===== config.mk =====
export PLATFORM = ihp-sg13g2
export DESIGN_NAME = rnn_host_loader
export DESIGN_NICKNAME = d
export VERILOG_FILES = /design/src/rtl/rnn_host_loader.sv
export SDC_FILE = /design/constraint.sdc
export NUM_CORES = 1
export LEC_CHECK = 0
export BUFFER_PORTS_ARGS = -buffer_cell sg13g2_buf_2
export CORE_MARGIN = 20
export CORE_UTILIZATION = 55
export CTS_CLUSTER_DIAMETER = 50
export CTS_CLUSTER_SIZE = 7
export DETAILED_ROUTE_END_ITERATION = 7
export GPL_TIMING_DRIVEN = 1
export PLACE_DENSITY = 0.9
export RECOVER_POWER = 100
export SYNTH_ARGS = -nofsm -noshare
export SYNTH_HDL_FRONTEND = slang
export SYNTH_SLANG_ARGS = --single-unit
export TNS_END_PERCENT = 100

===== constraint.sdc =====
create_clock -name clk -period 2.6 [get_ports clk]
set_clock_uncertainty 0.2 [all_clocks]
set_input_delay 0.26 -clock clk [delete_from_list [all_inputs] [get_ports clk]]
set_output_delay 0.26 -clock clk [all_outputs]
set_load 0.03 [all_outputs]

===== src/rtl/rnn_host_loader.sv =====
// Bus master that streams an RNN parameter image into the rnn accelerator,
// starts it, polls for completion and reads back the hidden vector.
module rnn_host_loader #(
  parameter int unsigned IN_DIM   = 2,
  parameter int unsigned HID_DIM  = 4,
  parameter int unsigned DATA_W   = 16,
  parameter int unsigned MEM_AW   = 8,
  parameter int unsigned POLL_MAX = 1024
) (
  input  logic              clk,
  input  logic              rst_n,
  input  logic              go,
  input  logic [MEM_AW-1:0] mem_base,
  output logic              busy,
  output logic              done,
  output logic              err,
  output logic              mem_rd,
  output logic [MEM_AW-1:0] mem_addr,
  input  logic [DATA_W-1:0] mem_rdata,
  output logic              write,
  output logic              read,
  output logic [31:0]       addr,
  output logic [31:0]       data_out,
  input  logic [31:0]       data_in,
  output logic              h_valid,
  output logic [7:0]        h_idx,
  output logic [DATA_W-1:0] h_data
);

  localparam int unsigned PCW = $clog2(POLL_MAX + 1);

  typedef enum logic [3:0] {
    StIdle, StFetch, StWr, StStart, StPollRq, StPollWt, StRdRq, StRdWt, StFin
  } state_e;

  state_e            state_q;
  logic [MEM_AW-1:0] ptr_q;
  logic [1:0]        sec_q;   // 0 embed, 1 W, 2 U, 3 bias
  logic [7:0]        row_q;
  logic [7:0]        col_q;
  logic [PCW-1:0]    poll_q;
  logic [7:0]        hidx_q;
  logic              busy_q;
  logic              done_q;
  logic              err_q;

  logic [7:0]  rows_m1;
  logic [7:0]  cols_m1;
  logic        last_elem;
  logic [15:0] val16;

  // Upper read-data bits carry nothing this master needs.
  logic unused_din;
  assign unused_din = ^data_in[31:DATA_W];

  always_comb begin
    rows_m1 = 8'd0;
    cols_m1 = 8'(HID_DIM - 1);
    unique case (sec_q)
      2'd0: cols_m1 = 8'(IN_DIM - 1);
      2'd1: rows_m1 = 8'(IN_DIM - 1);
      2'd2: rows_m1 = 8'(HID_DIM - 1);
      2'd3: rows_m1 = 8'd0;
    endcase
  end

  assign last_elem = (sec_q == 2'd3) && (col_q == cols_m1);
  assign val16     = 16'($signed(mem_rdata));

  always_ff @(posedge clk) begin
    if (!rst_n) begin
      state_q <= StIdle;
      ptr_q   <= '0;
      sec_q   <= '0;
      row_q   <= '0;
      col_q   <= '0;
      poll_q  <= '0;
      hidx_q  <= '0;
      busy_q  <= 1'b0;
      done_q  <= 1'b0;
      err_q   <= 1'b0;
    end else begin
      done_q <= 1'b0;
      unique case (state_q)
        StIdle: begin
          if (go) begin
            state_q <= StFetch;
            busy_q  <= 1'b1;
            err_q   <= 1'b0;
            ptr_q   <= mem_base;
            sec_q   <= '0;
            row_q   <= '0;
            col_q   <= '0;
            poll_q  <= '0;
            hidx_q  <= '0;
          end
        end
        StFetch: state_q <= StWr;
        StWr: begin
          ptr_q <= ptr_q + MEM_AW'(1);
          if (col_q == cols_m1) begin
            col_q <= '0;
            if (row_q == rows_m1) begin
              row_q <= '0;
              sec_q <= sec_q + 2'd1;
            end else begin
              row_q <= row_q + 8'd1;
            end
          end else begin
            col_q <= col_q + 8'd1;
          end
          state_q <= last_elem ? StStart : StFetch;
        end
        StStart:  state_q <= StPollRq;
        StPollRq: state_q <= StPollWt;
        StPollWt: begin
          if (data_in[0]) begin
            state_q <= StRdRq;
            hidx_q  <= '0;
          end else if (poll_q == PCW'(POLL_MAX - 1)) begin
            state_q <= StFin;
            err_q   <= 1'b1;
            busy_q  <= 1'b0;
            done_q  <= 1'b1;
          end else begin
            poll_q  <= poll_q + PCW'(1);
            state_q <= StPollRq;
          end
        end
        StRdRq: state_q <= StRdWt;
        StRdWt: begin
          if (hidx_q == 8'(HID_DIM - 1)) begin
            state_q <= StFin;
            busy_q  <= 1'b0;
            done_q  <= 1'b1;
          end else begin
            hidx_q  <= hidx_q + 8'd1;
            state_q <= StRdRq;
          end
        end
        StFin:   state_q <= StIdle;
        default: state_q <= StIdle;
      endcase
    end
  end

  // Bus outputs follow the state directly; write data needs mem_rdata in the WR cycle.
  always_comb begin
    mem_rd   = 1'b0;
    mem_addr = '0;
    write    = 1'b0;
    read     = 1'b0;
    addr     = '0;
    data_out = '0;
    h_valid  = 1'b0;
    h_idx    = '0;
    h_data   = '0;
    case (state_q)
      StFetch: begin
        mem_rd   = 1'b1;
        mem_addr = ptr_q;
      end
      StWr: begin
        write = 1'b1;
        unique case (sec_q)
          2'd0: begin addr = 32'd1; data_out = {8'h00, col_q, val16}; end
          2'd1: begin addr = 32'd2; data_out = {row_q, col_q, val16}; end
          2'd2: begin addr = 32'd3; data_out = {row_q, col_q, val16}; end
          2'd3: begin addr = 32'd4; data_out = {8'h00, col_q, val16}; end
        endcase
      end
      StStart:  write = 1'b1;
      StPollRq: read  = 1'b1;
      StRdRq: begin
        read = 1'b1;
        addr = 32'd8 + 32'(hidx_q);
      end
      StRdWt: begin
        h_valid = 1'b1;
        h_idx   = hidx_q;
        h_data  = data_in[DATA_W-1:0];
      end
      default: ;
    endcase
  end

  assign busy = busy_q;
  assign done = done_q;
  assign err  = err_q;

endmodule


* Yosys cells after proc, flatten, opt, wreduce, memory -nomap -nowiden
Index checks and enable logic that the tools add are counted.
** Storage, ports and cells
- Register bits after elaboration :: 52
- Input port bits :: 59
- Output and inout port bits :: 103
- Logic and storage cells :: 108
** Operators by class
- Add/sub/neg operators :: 7
- Eq/ne operators :: 23
- Muxes and demuxes :: 51
- Reductions and logical operators :: 17
** Operator list (count)
- $pmux W32 S2 :: 2
- $pmux W32 S4 :: 1
- $mux W8 :: 9
- $pmux W8 S2 :: 3
- $mux W11 :: 3
- $add A8 B1 Y8 const B :: 4
- $mux W32 :: 1
- $pmux W4 S8 :: 1
- $pmux W8 S3 :: 1
- $pmux W11 S2 :: 1
- $ne A2 B2 Y1 const B :: 9
- $eq A4 B3 Y1 const B :: 4
- $eq A8 B8 Y1 :: 2
- $mux W16 :: 1
- $mux W4 :: 4
- $reduce_and A4 Y1 :: 4
- $mux W1 :: 14
- $add A11 B1 Y11 const B :: 1
- $eq A11 B10 Y1 const B :: 1
- $mux W2 :: 5
- $add A4 B8 Y9 const A :: 1
- $eq A4 B2 Y1 const B :: 2
- $eq A8 B2 Y1 const B :: 1
- $pmux W2 S2 :: 2
- other kinds (15) :: 21

* Depth between registers and ports, before layout
Gate-level depths: netlist of run 1.
- Word-level depth :: 6
- Depth in mapped cells :: 8
- Depth with buffers taken out :: 7

* Worst setup path after synthesis of run 1
OpenSTA, ideal clock, no wires.
- Path kind :: reg2out
- From :: reg state_q[2]
- To :: out data_out[30]
- Arrival time :: 1080 ps
- Data required time :: 2140 ps
- Path slack :: 1060 ps
- Stages on the path, launching flop included :: 7
- Path buffers :: 3
- Path through :: dfrbpq_1 -> buf_4 -> nand2b_1 -> or2_1 -> buf_1 -> buf_2 -> nor3_1
** On the way
- Cells in the longest elaborated chain, start to end :: 2
** Ends and longest elaborated chain
- start, declared :: RTL line 36 : state_e state_q;
- start signal, assigned :: RTL line 72 : state_q <= StIdle;
- start signal, assigned :: RTL line 87 : state_q <= StFetch;
- start signal, assigned :: RTL line 98 : StFetch: state_q <= StWr;
- $eq A4 B2 Y1 :: RTL line 158 : case (state_q)
- $mux W32 :: RTL line 158
- end, declared :: RTL line 23 : output logic [31:0] data_out,
Every way passes these cells.

* Worst setup path after layout of run 1
- From :: reg state_q[1]
- To :: out h_data[6]
** On the way
- Cells in the longest elaborated chain, start to end :: 2
** Ends and longest elaborated chain
- $eq A4 B3 Y1 :: RTL line 158
- $mux W16 :: RTL line 158
- end, declared :: RTL line 27 : output logic [DATA_W-1:0] h_data
Every way passes these cells.

==> results of run 1 <==
[sequential cells by signal, indices dropped and copies added, names as in the netlist]
name     cells
state_q      4
sec_q        2
ptr_q        8
row_q        8
done         1
busy         1
col_q        8
poll_q      11
hidx_q       8
err          1
[logic make-up (layout without fill, tap and decap cells)]
family	Yosys count	after routing	synth area share
xor gates and xnor gates	19	19	0.0417
buffers and inverters	75	180	0.0859
AOI/OAI and AO/OA	91	91	0.133
DFF	52	52	0.386
and+or+nand+nor	253	253	0.344
muxes	3	3	0.00824
other	2	75	0.00220
[report_power, final]
part | switching (mW) | total [mW] | internal, mW
registers | 0.0118 | 1.11 | 1.10
logic | 0.126 | 0.184 | 0.0579
clock network | 0.179 | 0.312 | 0.132
total | 0.318 | 1.61 | 1.29
[worst min-delay path: cells and delay by family]
kind,cells,cell delay [ns]
buffers and inverters,1,0.06
AND/OR/NAND/NOR,1,0.04
AO/OA/AOI/OAI,1,0.07
[synthesized netlist by cell type (4+ instances only)]
cell type,number,area share
inv_1,17,0.014
o21ai_1,37,0.051
nor2_1,59,0.065
buf_1,44,0.048
nand3_1,15,0.021
dfrbpq_1,52,0.39
xor2_1,6,0.013
nand2b_1,5,0.0069
xnor2_1,13,0.029
a21oi_1,36,0.049
nand3b_1,4,0.0077
nand2_1,24,0.026
nor2b_1,15,0.021
buf_2,9,0.012
nor3_1,17,0.023
nand4_1,13,0.021
and2_1,73,0.10
or3_1,4,0.0077
nor4_1,5,0.0082
a22oi_1,10,0.016
or2_1,6,0.0082
and3_1,4,0.0077
a21o_1,6,0.012
[cell type report]
cell class	count	area share
multi-input cells	366	0.433
flip-flops and latches	52	0.320
repair buffers	149	0.147
tie cells	75	0.0684
clock buffers	9	0.0164
inverters	18	0.0123
clock inverters	4	0.00274
[per-stage QoR]
step	cell area (um2)	hold WS, ns
after global placement	7970	0.0847
final	7960	0.0183
after detailed placement	7970	0.0923
after global routing	7960	0.00215
after floorplan	7140	0.0719
after CTS	8130	0.00785
[routing by layer]
| layer | part of all wire | up-vias | global-route usage |
|---|---|---|---|
| Metal2 | 0.51 | 1680 | 0.244 |
| Metal1 | - | 1943 | - |
| Metal4 | 0.040 | 2 | 0 |
| Metal5 | 0.00026 | - | 0 |
| Metal3 | 0.45 | 132 | 0.142 |
[worst max path at each step]
| stage | startpoint | end | cells after the start | slack (ns) |
|---|---|---|---|---|
| finish | state_q[1] | h_data[6] | 8 | 0.42 |
| detailed placement | state_q[2] | data_out[8] | 7 | 0.82 |
| global route | state_q[3] | h_data[7] | 8 | 0.24 |
| global placement | state_q[2] | data_out[8] | 7 | 0.88 |
| floorplan | state_q[2] | data_out[30] | 6 | 1.06 |
| CTS | state_q[2] | data_out[8] | 7 | 0.53 |
==> reports/results.ini, run 1 <==
[run_status]
status = completed

[global_routing]
grt_max_degree = 9
grt.total_usage = 0.0933
grt_pass1_vias = 3613
grt_remaining_overflow = 0
grt_pass1_wl_um = 23600
antenna_found_initial = 0

[die]
nWellTaps = 0
io_pins = 162
die_y_um = 150
die-area_um2 = 22400
initial_core_util = 0.570
rows = 28
die_x_um = 150
coreArea_um2 = 11600

[power]
power_density_nw_per_um2 = 202
power.total_mw = 1.61
p_leak_nw = 250
vdd_drop_max_mv = 3.43

[placement]
gp_congestion = 0.515
dp_slack_ns = 0.815
placed_cells = 659
dp_hpwl_um = 12900
place.port_buffers = 122

[clocking]
root_buffer = buf_4
clock-sinks = 52
cts_setup_buffers = 0
cts_resized = 0
clk_latency_ns = 0.24
clkTransAtPathRegs_ns = 0.05
cts_tree = done
cts_buffer_depth = 2
hold_buffers = 1
cts_buffers = 9
h-tree-depth = 3

[critical_path]
worst_ep_arrival_time_ns = 1.72
worstPathRequired_ns = 2.14
worstSetupStartpointType = flop
reg2regPathDepth = 6
timing.rr.start = state_q[0]
crit_top_cell = buf_1
crit_path_end_kind = output pin
worst_path_max_delay_cell = dfrbpq_1
cp_num_buf_inv = 5
crit_type = reg2out
cp_slowest_stage_delay_ns = 0.25
critPathTopFamily = buffers and inverters
reg2reg_slack_ns = 0.59
r2r-end = sec_q[1]
cp_max_fo = 8
crit_chain = buf_1 > and2_1 > nand2_1 > inv_1 > buf_1 > buf_1 > and2_1 > buf_1

[logic_synthesis]
synth_warnings = 1
seq_area_frac_synth = 0.386
synth.avg_cell_area_um2 = 13.3
syn_area_um2 = 6610
yosysUniqueCellTypes = 36
synth_flop_cell = dfrbpq_1
ys_ff_latch = 52
synth_cells = 495

[sta]
clock.fmax_mhz = 458
period_share = 0.840
setup_violations = 0
finalHoldViolCount = 0
rsz0062_at_grt = false
period_needed_ns = 2.18
fin_ws_ns = 0.415
drv_fanout = 0
worst_pin_slew_ns = 0.523
maxSlewViolCount = 0
tns_ns = 0
maxSlewHeadroom = 0.792

[hold_path]
whs_endpoint = ptr_q[1]
hp-start = mem_base[1]
min_path_type = in2reg
hold_depth = 3

[finish]
mostFrequentLayoutCells = 105 x buf_1, 73 x and2_1, 60 x nor2_1
utilization = 0.687
instances_no_fill = 673
fin_nets = 730
area_growth_pct = 20.4
final_common_cell = buf_1
layout-drive-gt1-share = 0.0802
n_antenna_cell = 0
seq_area_um2 = 2550
nFillCells = 640
multiInputGateArea_um2 = 3450

[detailed_routing]
dr_wl_metal3_um = 6970
ant_nets = 0
dr.pass1.iters = 4
wl_per_cell_um = 23.2
metal4_wirelength_um = 617
viasPerCell = 5.58
metal2_length_um = 8010
drc_errors = 0
vias = 3757
drt-total-wl_um = 15600
initialDrtViolationCount = 300

[run]
drv_cap = 0

Power figures use the tool's default switching activity.
==> inputs of run 2 (changes only) <==
--- a/config.mk
+++ b/config.mk
@@ -7,12 +7,12 @@
 export LEC_CHECK = 0
 export BUFFER_PORTS_ARGS = -buffer_cell sg13g2_buf_2
 export CORE_MARGIN = 20
-export CORE_UTILIZATION = 55
+export CORE_UTILIZATION = 46
 export CTS_CLUSTER_DIAMETER = 50
 export CTS_CLUSTER_SIZE = 7
 export DETAILED_ROUTE_END_ITERATION = 7
 export GPL_TIMING_DRIVEN = 1
-export PLACE_DENSITY = 0.9
+export PLACE_DENSITY = 0.8
 export RECOVER_POWER = 100
 export SYNTH_ARGS = -nofsm -noshare
 export SYNTH_HDL_FRONTEND = slang
==> constraint.sdc (replaced) <==
create_clock -name clk -period 1.9 [get_ports clk]
set_clock_uncertainty 0.2 [all_clocks]
set_input_delay 0.19 -clock clk [delete_from_list [all_inputs] [get_ports clk]]
set_output_delay 0.19 -clock clk [all_outputs]
set_load 0.03 [all_outputs]
==> run 2 against run 1 <==
Compared with the run above: hold slack improved by 0.0090 ns; combinational power grew 40%; setup slack got worse by 0.33 ns; register-to-register slack got worse by 0.51 ns; utilization down 8.7 points; sequential share of layout area is 0.67 points lower; critical path depth down 2; wire length down 1.3%; count of clock-buffer cells in the layout unchanged; non-clock buffer count is 8 higher; sequential cell count unchanged.
==> reports/results.ini, run 2 (synthesis results as in run 1) <==
[placement]
dp_hpwl_um = 12900
gp_congestion = 0.574
postPlaceCellArea_um2 = 7990
place.port_buffers = 122
dp_slack_ns = 0.218

[die]
coreArea_um2 = 13600
die-area_um2 = 25600
io_pins = 162
die_y_um = 160
die_x_um = 160
initial_core_util = 0.488
nWellTaps = 0
rows = 30

[global_routing]
grt_remaining_overflow = 0
grt_pass1_vias = 3673
grt_pass1_wl_um = 24400
grt.busiest_layer = Metal2
use_metal4 = 0
grt.total_usage = 0.0815
use_metal2 = 0.211
grt_max_degree = 9
antenna_found_initial = 0
global_route.usage.metal3 = 0.125

[detailed_routing]
initialDrtViolationCount = 195
ant_nets = 0
wl_per_cell_um = 22.6
viasPerCell = 5.37
dr.pass1.iters = 4
drt-total-wl_um = 15400
vias = 3655
drc_errors = 0

[sta]
maxSlewHeadroom = 0.782
finalHoldViolCount = 0
rsz0062_at_grt = false
worst_pin_slew_ns = 0.547
clock.fmax_mhz = 550
maxSlewViolCount = 0
period_needed_ns = 1.82
fin_ws_ns = 0.0831
tns_ns = 0
drv_fanout = 0
setup_violations = 0
period_share = 0.956

[run]
drv_cap = 0

[clocking]
clkTransAtPathRegs_ns = 0.05
cts_tree = done
cts_setup_buffers = 0
cts_buffer_depth = 2
clk_latency_ns = 0.24
clock-sinks = 52
cts_buffers = 9
h-tree-depth = 3
root_buffer = buf_4

[critical_path]
timing.rr.start = state_q[0]
worstSetupStartpointType = flop
worst_path_max_delay_cell = nor3_1
crit_chain = or2_1 > nor3_1 > buf_1 > buf_1 > a21oi_1 > nor3_1
crit_path_end_kind = flop
crit_start = state_q[0]
reg2regPathDepth = 6
crit_type = reg2reg
cp_max_fo = 8
worstPathRequired_ns = 1.81
worst_ep_arrival_time_ns = 1.73
cp_slowest_stage_delay_ns = 0.47

[power]
vdd_drop_max_mv = 5.76
power_density_nw_per_um2 = 270
power_frac_seq = 0.691
power.internal_mw = 1.77
p_clk_frac = 0.192
power_frac_comb = 0.117
switching_power_uw = 427
p_leak_nw = 361
power.total_mw = 2.20
p_sw_frac = 0.194

[finish]
layout-drive-gt1-share = 0.137
largest_register_ffs = 11
mostFrequentLayoutCells = 77 x buf_2, 75 x buf_1, 73 x and2_1
n_antenna_cell = 0
area_growth_pct = 23.0
utilization = 0.600
regMostFlops = poll_q
nFillCells = 827
final_common_cell = buf_2
fin_nets = 738
design_area_um2 = 8130

[hold_path]
hold_depth = 3
hp-start = data_in[0]
min_path_type = in2reg

[run_status]
status = completed

## run 2: cell count changes in the layout (fill, tap and decap cells not counted), moves of 2 or more
cell,previous run,this run
dlygate4sd3_1,1,5
buf_2,43,77
nand2_1,26,24
nand2_2,0,2
buf_1,105,75
## run 2: metal layers
layer / wire [um] / vias to the layer above
Metal1: - / 1961
Metal2: 8200 / 1624
Metal5: 0 / -
Metal3: 6830 / 70
Metal4: 375 / 0
## run 2: repair_timing
item | 4_1_cts | 5_1_grt
resized for setup | 0 | 5
endpoints found under the hold margin | 6 | 0
setup endpoints to repair | 0 | 20
hold buffers | 5 | 0
## run 2: critical path: cells and delay by family, from the launching register on
family | cells | cell delay, ns
DFF | 1 | 0.22
buffers and inverters | 2 | 0.39
and+or+nand+nor | 3 | 0.78
AOI/OAI and AO/OA | 1 | 0.10
## run 2: final timing paths
path | end | slack [ns]
worst min register to register | poll_q[2] | 0.11
worst max-delay path | ptr_q[1] | 0.08
worst min-delay path | state_q[2] | 0.03
worst max register to register | ptr_q[1] | 0.08
## run 2: per-stage QoR
stage / cells / hold slack [ns]
after global placement: 663 / 0.0876
after floorplan: 568 / 0.0719
after CTS: 681 / 0.0151
final: 681 / 0.0274
after detailed placement: 663 / 0.0970
after global routing: 681 / 0.0367
## run 2: final cells by class
type                    count  area, um2  area share
repair buffers            157       1320       0.163
multi-input cells         366       3460       0.426
clock buffers               9        131      0.0161
tie cells                  75        544      0.0670
clock inverters             4       21.8     0.00268
inverters                  18       99.8      0.0123
flip-flops and latches     52       2550       0.313
## run 2: power groups by stage
stage / registers, mW / clock network [mW] / logic (mW)
floorplan: 1.54 / 0 / 0.185
global placement: 1.54 / 0 / 0.244
detailed placement: 1.54 / 0 / 0.249
CTS: 1.52 / 0.433 / 0.256
global route: 1.52 / 0.471 / 0.283
finish: 1.52 / 0.422 / 0.257
==> inputs of run 3 (changes only) <==
--- a/config.mk
+++ b/config.mk
@@ -14,6 +14,7 @@
 export GPL_TIMING_DRIVEN = 1
 export PLACE_DENSITY = 0.8
 export RECOVER_POWER = 100
+export REMOVE_ABC_BUFFERS = 1
 export SYNTH_ARGS = -nofsm -noshare
 export SYNTH_HDL_FRONTEND = slang
 export SYNTH_SLANG_ARGS = --single-unit
==> run 3 against run 2 <==
Compared with the run above: setup slack improved by 0.042 ns; design area decreased by 0.71%; die area unchanged; combinational power about the same; sequential power about the same; via count increased by 1.7%; critical path type is now reg2out; critical endpoint is now addr[0]; largest cell class unchanged.
==> reports/results.ini, run 3 (synthesis results as in run 1) <==
[power]
p_sw_frac = 0.192
power_density_nw_per_um2 = 272
p_leak_nw = 365
switching_power_uw = 422
power_frac_comb = 0.117
power.internal_mw = 1.77
p_clk_frac = 0.190
vdd_drop_max_mv = 3.05
power_frac_seq = 0.692

[global_routing]
grt_remaining_overflow = 0
grt_pass1_wl_um = 23900
grt.total_usage = 0.0801
grt_max_degree = 9
grt_pass1_vias = 3593
antenna_found_initial = 0

[finish]
area_growth_pct = 22.1
n_antenna_cell = 0
mostFrequentLayoutCells = 78 x buf_1, 73 x and2_1, 70 x buf_2
fin_nets = 734
nFillCells = 803
final_common_cell = buf_1
regMostFlops = poll_q
layout-drive-gt1-share = 0.124
utilization = 0.595
largest_register_ffs = 11

[die]
nWellTaps = 0
die_y_um = 160
io_pins = 162
initial_core_util = 0.488
rows = 30
die_x_um = 160
coreArea_um2 = 13600
die-area_um2 = 25600

[sta]
whs_ns = 0.0341
maxSlewHeadroom = 0.824
tns_ns = 0
setup_violations = 0
maxSlewViolCount = 0
rsz0062_at_grt = false
period_share = 0.934
drv_fanout = 0
period_needed_ns = 1.77
worst_pin_slew_ns = 0.442
finalHoldViolCount = 0
clock.fmax_mhz = 563

[detailed_routing]
drc_errors = 0
viasPerCell = 5.49
dr_wl_metal3_um = 6830
dr.pass1.iters = 4
highest_layer = Metal5
ant_nets = 0
initialDrtViolationCount = 224
wl_per_cell_um = 23.0
vias = 3716
drt-total-wl_um = 15600
metal4_wirelength_um = 330
metal2_length_um = 8390

[clocking]
cts_buffer_depth = 2
clk_latency_ns = 0.23
clkTransAtPathRegs_ns = 0.05
h-tree-depth = 3
cts_buffers = 9
root_buffer = buf_4
cts_tree = done
clock-sinks = 52

[critical_path]
worst_ep_arrival_time_ns = 1.38
reg2regPathDepth = 7
timing.rr.start = state_q[3]
cp_max_fo = 8
r2r-end = col_q[6]
crit_start = state_q[3]
crit_type = reg2out
worstPathRequired_ns = 1.51
reg2reg_slack_ns = 0.17
crit_path_end_kind = output pin
worstSetupStartpointType = flop

[hold_path]
min_path_type = in2reg
hp-start = mem_base[4]
whs_endpoint = ptr_q[4]
hold_depth = 5

[placement]
dp_hpwl_um = 12900
gp_congestion = 0.591
place.port_buffers = 122

[run]
drv_cap = 0

[run_status]
status = completed

## run 3: changes by cell type in the layout (fill, tap and decap cells not counted)
cell     previous run  this run
nor4_1              5         6
nor4_2              1         0
buf_2              77        70
nor2b_1            14        15
buf_1              75        78
a21oi_2             1         0
a21oi_1            36        37
nor2_2              1         2
nor2_1             59        58
nor2b_2             1         0
## run 3: routing by layer
layer | track usage | vias up
Metal3 | 0.128 | 84
Metal5 | 0 | -
Metal1 | - | 1957
Metal2 | 0.201 | 1673
Metal4 | 0 | 2
## run 3: worst max path at each step
stage / cells past startpoint / end / slack, ns
after detailed placement: 7 / row_q[4] / 0.27
after floorplan: 5 / ptr_q[2] / 0.17
final: 5 / addr[0] / 0.13
after global routing: 7 / row_q[4] / 0.009
after CTS: 7 / h_idx[1] / 0.03
after global placement: 7 / row_q[4] / 0.28
## run 3: stage by stage
step | total power [mW] | area, um2 | setup slack (ns) | cells
floorplan | 1.69 | 6670 | 0.165 | 511
global placement | 1.78 | 7970 | 0.283 | 659
detailed placement | 1.79 | 7970 | 0.272 | 659
CTS | 2.21 | 8200 | 0.0331 | 677
global route | 2.28 | 8070 | 0.00942 | 677
finish | 2.19 | 8070 | 0.125 | 677
## run 3: power by group through the flow
stage | clock network (mW) | logic [mW] | registers [mW]
6_report | 0.417 | 0.257 | 1.52
5_1_grt | 0.479 | 0.282 | 1.52
4_1_cts | 0.434 | 0.258 | 1.52
3_5_place_dp | 0 | 0.250 | 1.54
3_3_place_gp | 0 | 0.244 | 1.54
2_1_floorplan | 0 | 0.154 | 1.54
## run 3: cell type report
| type | count | area [um2] | share of cell area |
|---|---|---|---|
| inverter | 18 | 99.8 | 0.0124 |
| clock inverter | 4 | 21.8 | 0.00270 |
| tie | 75 | 544 | 0.0674 |
| timing repair buffer | 153 | 1280 | 0.159 |
| multi-input combinational | 366 | 3440 | 0.427 |
| clock buffer | 9 | 131 | 0.0162 |
| sequential | 52 | 2550 | 0.316 |
## run 3: worst max-delay path, cell delays in order, from the launching register on
cell      delay, ns
dfrbpq_1       0.23
or2_1          0.21
or2_1          0.23
buf_1          0.19
o21ai_1        0.11
buf_1          0.19
## run 3: what timing repair did
item,CTS,global route
gates resized for setup,0,5
setup endpoints to repair,0,34
endpoints found under the hold margin,6,0
hold buffers,5,0
setup buffers,0,0
